[config.mk]
export PLATFORM = ihp-sg13g2
export DESIGN_NAME = axi_rd_arbiter
export DESIGN_NICKNAME = d
export VERILOG_FILES = /design/src/rtl/axi_rd_arbiter_pkg.sv /design/src/rtl/axi_rd_arbiter_rr_arb2.sv /design/src/rtl/axi_rd_arbiter.sv
export SDC_FILE = /design/constraint.sdc
export NUM_CORES = 1
export LEC_CHECK = 0
export ABC_CLOCK_PERIOD_IN_PS = 800
export BUFFER_PORTS_ARGS = -buffer_cell sg13g2_buf_4
export CAP_MARGIN = 25
export CORE_MARGIN = 18
export CORE_UTILIZATION = 30
export CTS_BUF_LIST = sg13g2_buf_8 sg13g2_buf_16
export CTS_CLUSTER_DIAMETER = 30
export DETAILED_ROUTE_END_ITERATION = 6
export HOLD_SLACK_MARGIN = 0.15
export PLACE_DENSITY_LB_ADDON = 0.08
export SYNTH_ARGS = -nofsm -noshare
export SYNTH_HDL_FRONTEND = slang
export SYNTH_HIERARCHICAL = 1
export SYNTH_SLANG_ARGS = --single-unit
[constraint.sdc]
create_clock -name clk -period 0.8 [get_ports clk]
set_input_delay 0.16 -clock clk [delete_from_list [all_inputs] [get_ports clk]]
set_output_delay 0.16 -clock clk [all_outputs]
set_load 0.005 [all_outputs]
[src/rtl/axi_rd_arbiter_pkg.sv]
// Shared types and constants for the two-master SRAM read arbiter.
// Holds FSM state encodings, response codes and master IDs.
package axi_rd_arbiter_pkg;

  typedef enum logic [1:0] {
    ST_IDLE = 2'b00,
    ST_ADDR = 2'b01,
    ST_DATA = 2'b11
  } state_e;

  localparam logic [2:0] RESP_OKAY = 3'b000;

  localparam logic M_IFU = 1'b0;
  localparam logic M_LSU = 1'b1;

endpackage

[src/rtl/axi_rd_arbiter_rr_arb2.sv]
// rr_arb2: combinational 2-way round-robin pick.
// Ports: req_i[1:0], last_grant_i -> gnt_id_o, gnt_valid_o.
module rr_arb2
  import axi_rd_arbiter_pkg::*;
(
  input  logic [1:0] req_i,
  input  logic       last_grant_i,
  output logic       gnt_id_o,
  output logic       gnt_valid_o
);

  assign gnt_valid_o = |req_i;

  // On a tie the master that did not win last time goes next.
  assign gnt_id_o = (&req_i) ? ~last_grant_i : req_i[M_LSU];

endmodule

[src/rtl/axi_rd_arbiter.sv]
// Shares one SRAM AXI-lite read port between IFU (0) and LSU (1),
// one outstanding read at a time, round-robin on ties.
// Ports: clk, rst (sync, active-high); ifu_* / lsu_* master AR+R
// channels; sram_* slave AR+R channels.
module axi_rd_arbiter
  import axi_rd_arbiter_pkg::*;
#(
  parameter int DATA_LEN = 32
) (
  input  logic                clk,
  input  logic                rst,
  input  logic                ifu_arvalid,
  output logic                ifu_arready,
  input  logic [DATA_LEN-1:0] ifu_araddr,
  output logic                ifu_rvalid,
  input  logic                ifu_rready,
  output logic [DATA_LEN-1:0] ifu_rdata,
  output logic [2:0]          ifu_rresp,
  input  logic                lsu_arvalid,
  output logic                lsu_arready,
  input  logic [DATA_LEN-1:0] lsu_araddr,
  output logic                lsu_rvalid,
  input  logic                lsu_rready,
  output logic [DATA_LEN-1:0] lsu_rdata,
  output logic [2:0]          lsu_rresp,
  output logic                sram_arvalid,
  input  logic                sram_arready,
  output logic [DATA_LEN-1:0] sram_araddr,
  input  logic                sram_rvalid,
  output logic                sram_rready,
  input  logic [DATA_LEN-1:0] sram_rdata,
  input  logic [2:0]          sram_rresp
);

  state_e state_q, state_d;
  logic   grant_q, grant_d;
  logic   last_q, last_d;

  logic   gnt_id, gnt_valid;

  logic                sel_arvalid;
  logic [DATA_LEN-1:0] sel_araddr;
  logic                sel_rready;
  logic                fwd_ar, fwd_r;

  rr_arb2 u_arb (
    .req_i        ({lsu_arvalid, ifu_arvalid}),
    .last_grant_i (last_q),
    .gnt_id_o     (gnt_id),
    .gnt_valid_o  (gnt_valid)
  );

  assign sel_arvalid = (grant_q == M_LSU) ? lsu_arvalid : ifu_arvalid;
  assign sel_araddr  = (grant_q == M_LSU) ? lsu_araddr  : ifu_araddr;
  assign sel_rready  = (grant_q == M_LSU) ? lsu_rready  : ifu_rready;

  always_ff @(posedge clk) begin
    if (rst) begin
      state_q <= ST_IDLE;
      grant_q <= M_IFU;
      last_q  <= M_IFU;
    end else begin
      state_q <= state_d;
      grant_q <= grant_d;
      last_q  <= last_d;
    end
  end

  always_comb begin
    state_d = state_q;
    grant_d = grant_q;
    last_d  = last_q;
    fwd_ar  = 1'b0;
    fwd_r   = 1'b0;
    unique case (state_q)
      ST_IDLE: begin
        if (gnt_valid) begin
          grant_d = gnt_id;
          last_d  = gnt_id;
          state_d = ST_ADDR;
        end
      end
      ST_ADDR: begin
        fwd_ar = 1'b1;
        fwd_r  = 1'b1;
        // Address and data may both complete in this one cycle.
        if (sram_arready) begin
          state_d = (sram_rvalid && sel_rready) ? ST_IDLE : ST_DATA;
        end
      end
      ST_DATA: begin
        fwd_r = 1'b1;
        if (sram_rvalid && sel_rready) begin
          state_d = ST_IDLE;
        end
      end
      default: state_d = ST_IDLE;
    endcase
  end

  always_comb begin
    sram_arvalid = 1'b0;
    sram_araddr  = '0;
    sram_rready  = 1'b0;
    ifu_arready  = 1'b0;
    ifu_rvalid   = 1'b0;
    ifu_rdata    = '0;
    ifu_rresp    = RESP_OKAY;
    lsu_arready  = 1'b0;
    lsu_rvalid   = 1'b0;
    lsu_rdata    = '0;
    lsu_rresp    = RESP_OKAY;
    if (fwd_ar) begin
      sram_arvalid = sel_arvalid;
      sram_araddr  = sel_araddr;
      if (grant_q == M_LSU) lsu_arready = sram_arready;
      else                  ifu_arready = sram_arready;
    end
    if (fwd_r) begin
      sram_rready = sel_rready;
      if (grant_q == M_LSU) begin
        lsu_rvalid = sram_rvalid;
        lsu_rdata  = sram_rdata;
        lsu_rresp  = sram_rresp;
      end else begin
        ifu_rvalid = sram_rvalid;
        ifu_rdata  = sram_rdata;
        ifu_rresp  = sram_rresp;
      end
    end
  end

endmodule
* Yosys cells after proc, flatten, opt, wreduce, memory -nomap -nowiden
Index checks and enable logic that the tools add are counted.
W data, S select, Z words.
** Storage, ports and cells
- Input bits :: 107
- Register bits :: 3
- Latch bits :: 0
- ROM bits :: 0
- Memories kept :: 0
- Output and inout bits :: 108
- Logic and storage cells :: 45
- Bits in writable memories :: 0
** Operators by class
- Reduce and logical (&&, ||, !) cells :: 7
- Eq/ne operators :: 5
- Muxes and demuxes :: 30
- Bitwise operators :: 1
- Order comparisons :: 0
- Shift operators :: 0
- $mul :: 0
- Divide/modulo/power cells :: 0
- Add/sub/neg operators :: 0
** Operators by type and width (number)
- $mux W32 :: 6
- $mux W1 :: 15
- $mux W3 :: 4
- $mux W2 :: 4
- $ne A2 B2 Y1 const B :: 3
- $pmux W2 S3 :: 1
- $reduce_and A2 Y1 :: 2
- $reduce_or A2 Y1 :: 2
- $reduce_and A3 Y1 :: 1
- $eq A2 B1 Y1 const B :: 1
- $eq A2 B2 Y1 const B :: 1
- $logic_not A2 Y1 :: 1
- $logic_and A1 B1 Y1 :: 1
- $not A1 Y1 :: 1

* Depth between registers and ports, before layout
Gate-level depths: netlist of the first run.
- Word-level depth :: 5
- Depth in mapped cells :: 5
- Depth with buffers taken out :: 4

* By module
The synthesis of the first run kept the hierarchy.
** By module, submodules not included
- axi_rd_arbiter :: cells each 217, area an instance 2307.9 µm², times used 1, sequential area each 147.0 µm²
- rr_arb2 :: cells each 3, area an instance 23.6 µm², times used 1, sequential area each 0.0 µm²

* Worst setup path before layout of the first run
OpenSTA, ideal clock, no wires.
- Path type :: reg-to-output
- Start :: register last_q (netlist name)
- End :: output lsu_rdata[10]
- Slack :: -0.005 ns
- Buffers on the path :: 3
- Data arrival time :: 0.645 ns
- Stages on the path, launching flop included :: 6
- Required time :: 0.640 ns
- Cell sequence :: dfrbpq_1 -> buf_16 -> and2_1 -> buf_8 -> buf_8 -> and2_1
** RTL lines
- to (decl) :: line axi_rd_arbiter.sv:24 : output logic [DATA_LEN-1:0] lsu_rdata,

==> run_results.csv, run 1 <==
group,metric,value,unit
status,status,"complete, but fails checks",
status,violations,"setup timing",
floorplan,taps,0,
synthesis,synth.distinct_cells,21,
setup_path,ff2ff_setup_slack,-0.15,ns
hold_path,min_to,"last_q",
power_and_ir_drop,p_leak,185,nW
setup_path,path_max_fanout,8,
power_and_ir_drop,finalPower,2.08,mW
timing,worst_pin_slew,0.106,ns
routing,vias_per_cell,4.99,
cells_and_area,nets,574,
routing,wl_per_cell,29.6,um
power_and_ir_drop,ir_drop,4330,uV
timing,slew_headroom,95.8,%
routing,vias,2325,
setup_path,r2r_cells,5,
global_route,grtUsageTotal,10.4,%
synthesis,yosysTopAreaCell,"and2_1",
global_route,grt_pass1_wl,17600,um
routing,drc,0,
synthesis,synth_comb_area_leader,"simple AND/OR/NAND/NOR gates",
timing,skew,0.00468,ns
timing,post-route-period-util,133,%
synthesis,ys_seq_elements,3,
hold_path,hold-path-cell-count,2,
synthesis,synth-simple-area-share,58.4,%
clock_network,clk_transition_reported_paths,0.02,ns
floorplan,die-width,124,um
global_route,gr-usage-metal3,13.3,%
floorplan,dieArea,15400,um2
cells_and_area,fin_util,84.9,%
floorplan,pin_count,215,
placement,dp.final_hpwl,10700,um
clock_network,tritoncts,"built",
synthesis,avgSynthCellArea,10.6,um2
cells_and_area,n_antenna_cell,0,
setup_path,critical_path_arrival,0.91,ns
floorplan,start_util,30.5,%
clock_network,cts.sinks,3,
hold_path,hold_start,"rst",
timing,drv_fanout,0,
power_and_ir_drop,power_density,321,nW/um2
timing,finalWorstSetupSlack,-0.268,ns
setup_path,critical_path.endpoint_type,"output pin",
routing,drtPass1Iterations,4,
placement,place_inst,453,
routing,wl,13800,um
setup_path,reg2reg_from,"last_q",
clock_network,clk_latency,0.12,ns
cells_and_area,layout_common_cells,"buf_4, and2_1, buf_8, nand2b_1, nand2_1",
routing,antenna_left,0,
clock_network,clock_tree.buffer_depth,2,
global_route,grtUsagemetal2,30.6,%
floorplan,rows,23,
cells_and_area,drive_gt1_share,59.9,%
synthesis,yosysWarnings,4,
placement,gp_congestion,0.633,
synthesis,synth.mux.area_fraction,0.778,%
global_route,grt_util_metal4,0,%
timing,fin_crit,1.07,ns
floorplan,die_y,124,um
synthesis,synth_cells,220,
cells_and_area,n_fill_cell,274,
synthesis,synth-compound-area-share,14.4,%
global_route,busiest_layer,"Metal2",
clock_network,cts_buffers,3,
timing,finalMaxSlewViolations,0,
synthesis,ys_seq_area_share,6.30,%
routing,first_iter_violations,114,
setup_path,crit_type,"reg2out",
synthesis,synth_area_leaders,"and2_1, a21oi_1, nand2b_1",
hold_path,min_path_type,"in2reg",
setup_path,cp-start-kind,"register",
floorplan,core_area,7640,um2
synthesis,syn-cell-area,2330,um2
setup_path,r2r_end,"state_q[0]",
timing,setup_viol,110,
timing,fin_setup_tns,-23.24,ns
placement,io_buffer_count,214,
run,max-cap-violations,0,
synthesis,yosys.area.top_type_share,28.8,%
clock_network,htreeDepth,1,
cells_and_area,areaGrowthSynthToFinish,178,%
synthesis,synth-xor-area-share,0,%
timing,hold_violations,0,
cells_and_area,layout_commonest_cell,"buf_4",
timing,rsz0062_at_grt,"true",
clock_network,cts_root_buffer,"buf_8",
clock_network,cts_hold_buf,0,
setup_path,worstPathRequired,0.64,ns
global_route,antenna_found_initial,0,
global_route,grt.overflow.total,0,
global_route,grt_max_degree,9,
cells_and_area,final_cells,466,
global_route,grt_pass1_vias,2243,
timing,timing.fmax,936,MHz
synthesized netlist by cell type:
library cell and n:
and2_1 74, a21oi_1 36, nand2b_1 36, nand2_1 34, buf_8 7, buf_2 5
buf_16 4, buf_4 3, dfrbpq_1 3, nor2_1 3, buf_1 2, inv_1 2
nand3b_1 2, or2_1 2, and4_1 1, mux2_1 1, nor2b_1 1, nor2b_2 1
nor3_2 1, o21ai_1 1, tiehi 1
metrics by stage:
step           setup WS (ns)  hold slack, ns  area [um2]
2_1_floorplan         0.0229           0.213        2350
3_3_place_gp          -0.125           0.299        5450
3_5_place_dp          -0.138           0.301        5450
4_1_cts               -0.227           0.183        5990
5_1_grt               -0.311           0.186        6490
6_report              -0.268           0.183        6490
worst max-delay path: stages (launching register included):
cell and delay (ns):
dfrbpq_2 0.21, buf_1 0.09, nor2b_2 0.07, buf_8 0.13, buf_8 0.09, and2_1 0.11, buf_8 0.09
registers in the layout, summed over array words and instances, names as in the netlist:
register,cells
last_q,1
state_q,2
what timing repair did:
action                                  CTS  global route
pin swaps                                30            40
hold endpoints to repair                  0             0
setup buffers                             6             3
endpoints found under the setup margin  109           111
gates resized for setup                  49            60
worst max path at each step:
stage               startpoint             to  slack [ns]  cells past startpoint
floorplan           state_q[0]  ifu_rdata[10]        0.02                      5
global placement        last_q  lsu_rdata[23]       -0.13                      5
detailed placement      last_q   lsu_rdata[9]       -0.14                      5
CTS                     last_q  lsu_rdata[20]       -0.23                      5
global route            last_q   ifu_rdata[0]       -0.31                      6
finish                  last_q   ifu_rdata[0]       -0.27                      6
report_power, final:
part           total (mW)  switching [mW]  internal [mW]
logic                1.49           0.481           1.01
registers           0.227         0.00881          0.218
clock network       0.365          0.0864          0.278
total                2.08           0.576           1.51
logic make-up after synthesis:
group | after synthesis
DFF | 3
AOI/OAI and AO/OA | 37
buffers and inverters | 23
muxes | 1
other | 1
and+or+nand+nor | 155
per-layer routing:
metal,routed length [um],part of all wire [%]
Metal5,0,0
Metal4,577,4.2
Metal3,4750,34
Metal2,8480,61
area by class of cell:
cell class / count / area, um2 / share of cell area [%]
repair buffers: 261 / 4430 / 68.3
clock inverters: 1 / 5.44 / 0.0839
tie cells: 3 / 21.8 / 0.336
inverters: 2 / 16.3 / 0.252
flip-flops and latches: 3 / 152 / 2.35
clock buffers: 3 / 70.8 / 1.09
multi-input cells: 193 / 1790 / 27.6
(Power assumes the default switching activity.)
==> inputs of run 2 (changes only) <==
--- a/config.mk
+++ b/config.mk
@@ -14,6 +14,7 @@
 export CTS_CLUSTER_DIAMETER = 30
 export DETAILED_ROUTE_END_ITERATION = 6
 export HOLD_SLACK_MARGIN = 0.15
+export MAX_ROUTING_LAYER = Metal4
 export PLACE_DENSITY_LB_ADDON = 0.08
 export SYNTH_ARGS = -nofsm -noshare
 export SYNTH_HDL_FRONTEND = slang
==> constraint.sdc (replaced) <==
create_clock -name clk -period 0.8 [get_ports clk]
set_input_delay 0.08 -clock clk [delete_from_list [all_inputs] [get_ports clk]]
set_output_delay 0.08 -clock clk [all_outputs]
set_load 0.005 [all_outputs]
==> run 2 against run 1 <==
Against the previous run:
- the flow still finishes with violations (setup timing)
- cell count decreased by 0.21%
- first-iteration DRC count decreased by 5.3%
- utilization decreased by 1.3 points
- power about the same
- non-clock buffer count decreased by 1
- critical endpoint is now sram_rready
- largest cell class unchanged
==> run_results.csv, run 2 (same netlist as run 1, synthesis figures left out) <==
group,metric,value,unit
cells_and_area,layout_common_cells,"buf_4, and2_1, buf_8, nand2b_1, nand2_1",
clock_network,cts.sinks,3,
placement,io_buffer_count,214,
global_route,grt_max_degree,9,
setup_path,worstSetupEndpoint,"sram_rready",
floorplan,rows,23,
cells_and_area,final_area,6390,um2
floorplan,die-width,124,um
global_route,grt_pass1_vias,2329,
floorplan,core_area,7640,um2
cells_and_area,n_fill_cell,295,
cells_and_area,fin_util,83.7,%
cells_and_area,multi_input_area,1880,um2
cells_and_area,layout_commonest_cell,"buf_4",
cells_and_area,n_antenna_cell,0,
power_and_ir_drop,p_leak,179,nW
timing,setup_viol,109,
clock_network,clock_tree.buffer_depth,2,
cells_and_area,largestRegisters,"state_q: 2 flops, last_q: 1 flops",
clock_network,clk_transition_reported_paths,0.02,ns
placement,placed_area,5350,um2
cells_and_area,largest-register,"state_q",
status,violations,"setup timing",
clock_network,clk_latency,0.12,ns
routing,antenna_left,0,
floorplan,die_y,124,um
setup_path,path_max_fanout,6,
routing,vias,2210,
floorplan,taps,0,
setup_path,ff2ff_setup_slack,-0.04,ns
global_route,grtUsageTotal,15.0,%
power_and_ir_drop,power_density,326,nW/um2
global_route,antenna_found_initial,0,
setup_path,cp-start-kind,"register",
clock_network,htreeDepth,1,
clock_network,tritoncts,"built",
clock_network,cts_buffers,3,
placement,place_inst,452,
cells_and_area,largest_register_ffs,2,
cells_and_area,areaGrowthSynthToFinish,174,%
placement,gp_congestion,0.767,
hold_path,hold-path-cell-count,5,
routing,wl_per_cell,27.2,um
setup_path,crit_start,"last_q",
setup_path,r2r_end,"state_q[0]",
timing,hold_ws,0.227,ns
timing,drv_fanout,0,
global_route,grt.overflow.total,0,
timing,fin_crit,0.927,ns
routing,first_iter_violations,108,
timing,timing.fmax,1080,MHz
cells_and_area,nets,573,
hold_path,min_path_type,"in2reg",
routing,vias_per_cell,4.75,
timing,finalMaxSlewViolations,0,
setup_path,reg2reg_from,"last_q",
cells_and_area,drive_gt1_share,62.2,%
clock_network,cts_root_buffer,"buf_8",
timing,post-route-period-util,116,%
timing,slew_headroom,94.6,%
cells_and_area,final_cells,465,
cells_and_area,regArea,152,um2
setup_path,worstPathRequired,0.72,ns
run,max-cap-violations,0,
setup_path,r2r_cells,4,
setup_path,crit_type,"reg2out",
placement,place_ws,-0.0740,ns
floorplan,pin_count,215,
timing,worst_pin_slew,0.135,ns
timing,rsz0062_at_grt,"true",
global_route,grt_pass1_wl,18200,um
timing,skew,0.000144,ns
power_and_ir_drop,ir_drop,3740,uV
routing,drc,0,
floorplan,dieArea,15400,um2
status,status,"complete, but fails checks",
routing,wl,12700,um
timing,finalWorstSetupSlack,-0.127,ns
floorplan,start_util,30.5,%
setup_path,critical_path.endpoint_type,"output pin",
setup_path,critical_path_arrival,0.85,ns
timing,hold_violations,0,
placement,dp.final_hpwl,10500,um
routing,drtPass1Iterations,4,
## run 2: changes by cell type in the layout (fill, tap and decap cells not counted), sizes merged
| cell | change |
|---|---|
| buf | -3 |
| dlygate4sd3 | +2 |
## run 2: worst max-delay path, cell delays in order (launching register included)
cell and delay (ns):
dfrbpq_2 0.22, buf_1 0.11, mux2_1 0.17, buf_1 0.08, and2_1 0.08, buf_4 0.07
## run 2: worst min-delay path by stage
stage,start,endpoint,slack [ns]
floorplan,rst,last_q,0.13
global placement,rst,state_q[0],0.23
detailed placement,rst,last_q,0.22
CTS,lsu_arvalid,last_q,0.22
global route,lsu_arvalid,last_q,0.23
finish,lsu_arvalid,last_q,0.23
## run 2: what timing repair did
action,4_1_cts,5_1_grt
pin swaps,22,20
hold buffers,2,0
endpoints found under the setup margin,108,111
resized for setup,86,23
hold endpoints to repair,3,0
setup buffers,7,0
## run 2: cell type report
class	count	share of cell area, %
clock buffer	3	1.11
clock inverter	1	0.0852
inverter	2	0.256
multi-input combinational	193	29.4
sequential	3	2.39
tie	3	0.341
timing repair buffer	260	66.4
## run 2: stage by stage
| stage | TNS [ns] | total power [mW] |
|---|---|---|
| floorplan | 0 | 0.674 |
| global placement | -0.877 | 1.32 |
| detailed placement | -3.27 | 1.34 |
| CTS | -8.44 | 2.00 |
| global route | -15.02 | 2.19 |
| finish | -9.22 | 2.08 |
## run 2: report_power, final
group | internal, mW | switching [mW]
Combinational | 1.03 | 0.485
Sequential | 0.218 | 0.00752
Clock | 0.278 | 0.0678
Total | 1.52 | 0.560
## run 2: per-layer routing
metal	GRT usage [%]	routed length (um)	up-vias
Metal1	-	-	1174
Metal2	29.8	7700	1013
Metal3	15.1	4880	23
Metal4	0	82	0
Metal5	-	0	-
==> inputs of run 3 (changes only) <==
--- a/config.mk
+++ b/config.mk
@@ -8,6 +8,7 @@
 export ABC_CLOCK_PERIOD_IN_PS = 800
 export BUFFER_PORTS_ARGS = -buffer_cell sg13g2_buf_4
 export CAP_MARGIN = 25
+export CORE_ASPECT_RATIO = 0.8
 export CORE_MARGIN = 18
 export CORE_UTILIZATION = 30
 export CTS_BUF_LIST = sg13g2_buf_8 sg13g2_buf_16
==> run 3 against run 2 <==
Against the previous run:
- the flow still finishes with violations (setup timing)
- wire length grew 15%
- utilization increased by 4.7 points
- cell area increased by 2.4%
- first-iteration DRC count up 60%
- clock skew increased by 0.0019 ns
- critical path type unchanged
- critical endpoint is now sram_araddr[27]
==> run_results.csv, run 3 (same netlist as run 1, synthesis figures left out) <==
group,metric,value,unit
setup_path,max_stage_delay,0.21,ns
power_and_ir_drop,ir_drop,6570,uV
cells_and_area,largestRegisters,"state_q: 2 flops, last_q: 1 flops",
power_and_ir_drop,power_density,329,nW/um2
floorplan,core_area,7400,um2
timing,slew_headroom,96.0,%
routing,antenna_left,0,
global_route,grtUsageTotal,14.6,%
routing,vias_per_cell,5.17,
timing,fin_setup_tns,-12.93,ns
global_route,grt_pass1_wl,17300,um
floorplan,pin_count,215,
setup_path,worstPathRequired,0.72,ns
cells_and_area,nets,577,
floorplan,taps,0,
global_route,grt_max_degree,9,
cells_and_area,final_area,6540,um2
setup_path,path_max_fanout,8,
power_and_ir_drop,finalPower,2.15,mW
setup_path,critical-path-slowest-cell,"dfrbpq_2",
timing,post-route-period-util,122,%
cells_and_area,n_fill_cell,239,
clock_network,cts.sinks,3,
setup_path,critical_path.endpoint_type,"output pin",
setup_path,crit_type,"reg2out",
routing,drc,0,
routing,wl_metal4,614,um
cells_and_area,final_cells,469,
hold_path,min_path_type,"in2reg",
routing,wl_per_cell,31.1,um
status,violations,"setup timing",
status,status,"complete, but fails checks",
clock_network,cts_root_buffer,"buf_8",
timing,rsz0062_at_grt,"true",
setup_path,path_cells,"buf_1, buf_8, buf_8, nand2b_1, a21oi_1, buf_4",
placement,gp_congestion,0.792,
floorplan,dieArea,15500,um2
timing,hold_violations,0,
placement,place_inst,456,
clock_network,tritoncts,"built",
cells_and_area,largest_register_ffs,2,
routing,metal2_length,8680,um
cells_and_area,areaGrowthSynthToFinish,181,%
placement,dp.final_hpwl,10600,um
routing,route.metal3.wl,5270,um
floorplan,die_y,115,um
clock_network,cts_buffers,3,
setup_path,cp-start-kind,"register",
timing,drv_fanout,0,
timing,hold_ws,0.225,ns
routing,vias,2423,
clock_network,clk_transition_reported_paths,0.02,ns
floorplan,rows,20,
timing,finalMaxSlewViolations,0,
cells_and_area,drive_gt1_share,59.3,%
setup_path,path_common_cell,"buf_8",
global_route,grt.overflow.total,0,
placement,placed_area,5490,um2
timing,fin_crit,0.978,ns
floorplan,die-width,135,um
clock_network,htreeDepth,1,
timing,timing.fmax,1020,MHz
global_route,grt_pass1_vias,2243,
clock_network,clock_tree.buffer_depth,2,
cells_and_area,n_antenna_cell,0,
cells_and_area,largest-register,"state_q",
cells_and_area,layout_common_cells,"buf_4, and2_1, buf_8, nand2_1, nand2b_1",
setup_path,critical_path_arrival,0.90,ns
routing,drtPass1Iterations,4,
timing,finalWorstSetupSlack,-0.178,ns
timing,setup_viol,109,
timing,skew,0.00206,ns
clock_network,clk_latency,0.12,ns
timing,worst_pin_slew,0.0994,ns
floorplan,start_util,31.5,%
cells_and_area,layout_commonest_cell,"buf_4",
power_and_ir_drop,p_leak,167,nW
routing,wl,14600,um
routing,first_iter_violations,173,
global_route,antenna_found_initial,0,
run,max-cap-violations,0,
placement,io_buffer_count,214,
-- run 3: cell type report --
class                      instances  area (um2)  share of cell area (%)
inverter                           2        12.7                   0.194
timing repair buffer             264        4470                    68.2
clock buffer                       3        70.8                    1.08
clock inverter                     1        5.44                  0.0832
multi-input combinational        193        1820                    27.8
tie                                3        21.8                   0.333
sequential                         3         151                    2.30
-- run 3: path summary, 6_finish.rpt --
kind	start	endpoint	slack, ns	depth (start not counted)
worst max-delay path	last_q	sram_araddr[27]	-0.18	6
worst min-delay path	lsu_arvalid	last_q	0.23	5
worst max register to register	last_q	state_q[0]	-0.07	5
worst min register to register	state_q[0]	state_q[1]	0.45	3
-- run 3: worst max-delay path: cells and delay by family (launching register included) --
family	cells	cell delay (ns)
simple gates	1	0.10
buf+inv	4	0.37
flops	1	0.21
compound gates	1	0.10
-- run 3: report_power, final --
part	internal (mW)	switching, mW
Clock	0.278	0.0802
Sequential	0.218	0.00914
Combinational	1.05	0.511
-- run 3: per-layer routing --
metal	vias to the layer above	track usage, %	part of all wire, %
Metal5	-	-	0
Metal4	0	0	4.2
Metal3	88	14.6	36
Metal2	1147	29.1	60
Metal1	1188	-	-
-- run 3: what timing repair did --
| action | 4_1_cts | 5_1_grt |
|---|---|---|
| resized for setup | 65 | 36 |
| setup buffers | 3 | 5 |
| endpoints found under the setup margin | 108 | 110 |
| endpoints found under the hold margin | 3 | 0 |
| hold buffers | 2 | 0 |
| pin swaps | 28 | 26 |
-- run 3: through the flow --
step / setup WS [ns] / util, %
CTS: -0.127 / 83.0
floorplan: 0.0405 / -
global placement: -0.0454 / 74.2
detailed placement: -0.0672 / 74.2
finish: -0.178 / 88.4
global route: -0.249 / 88.4
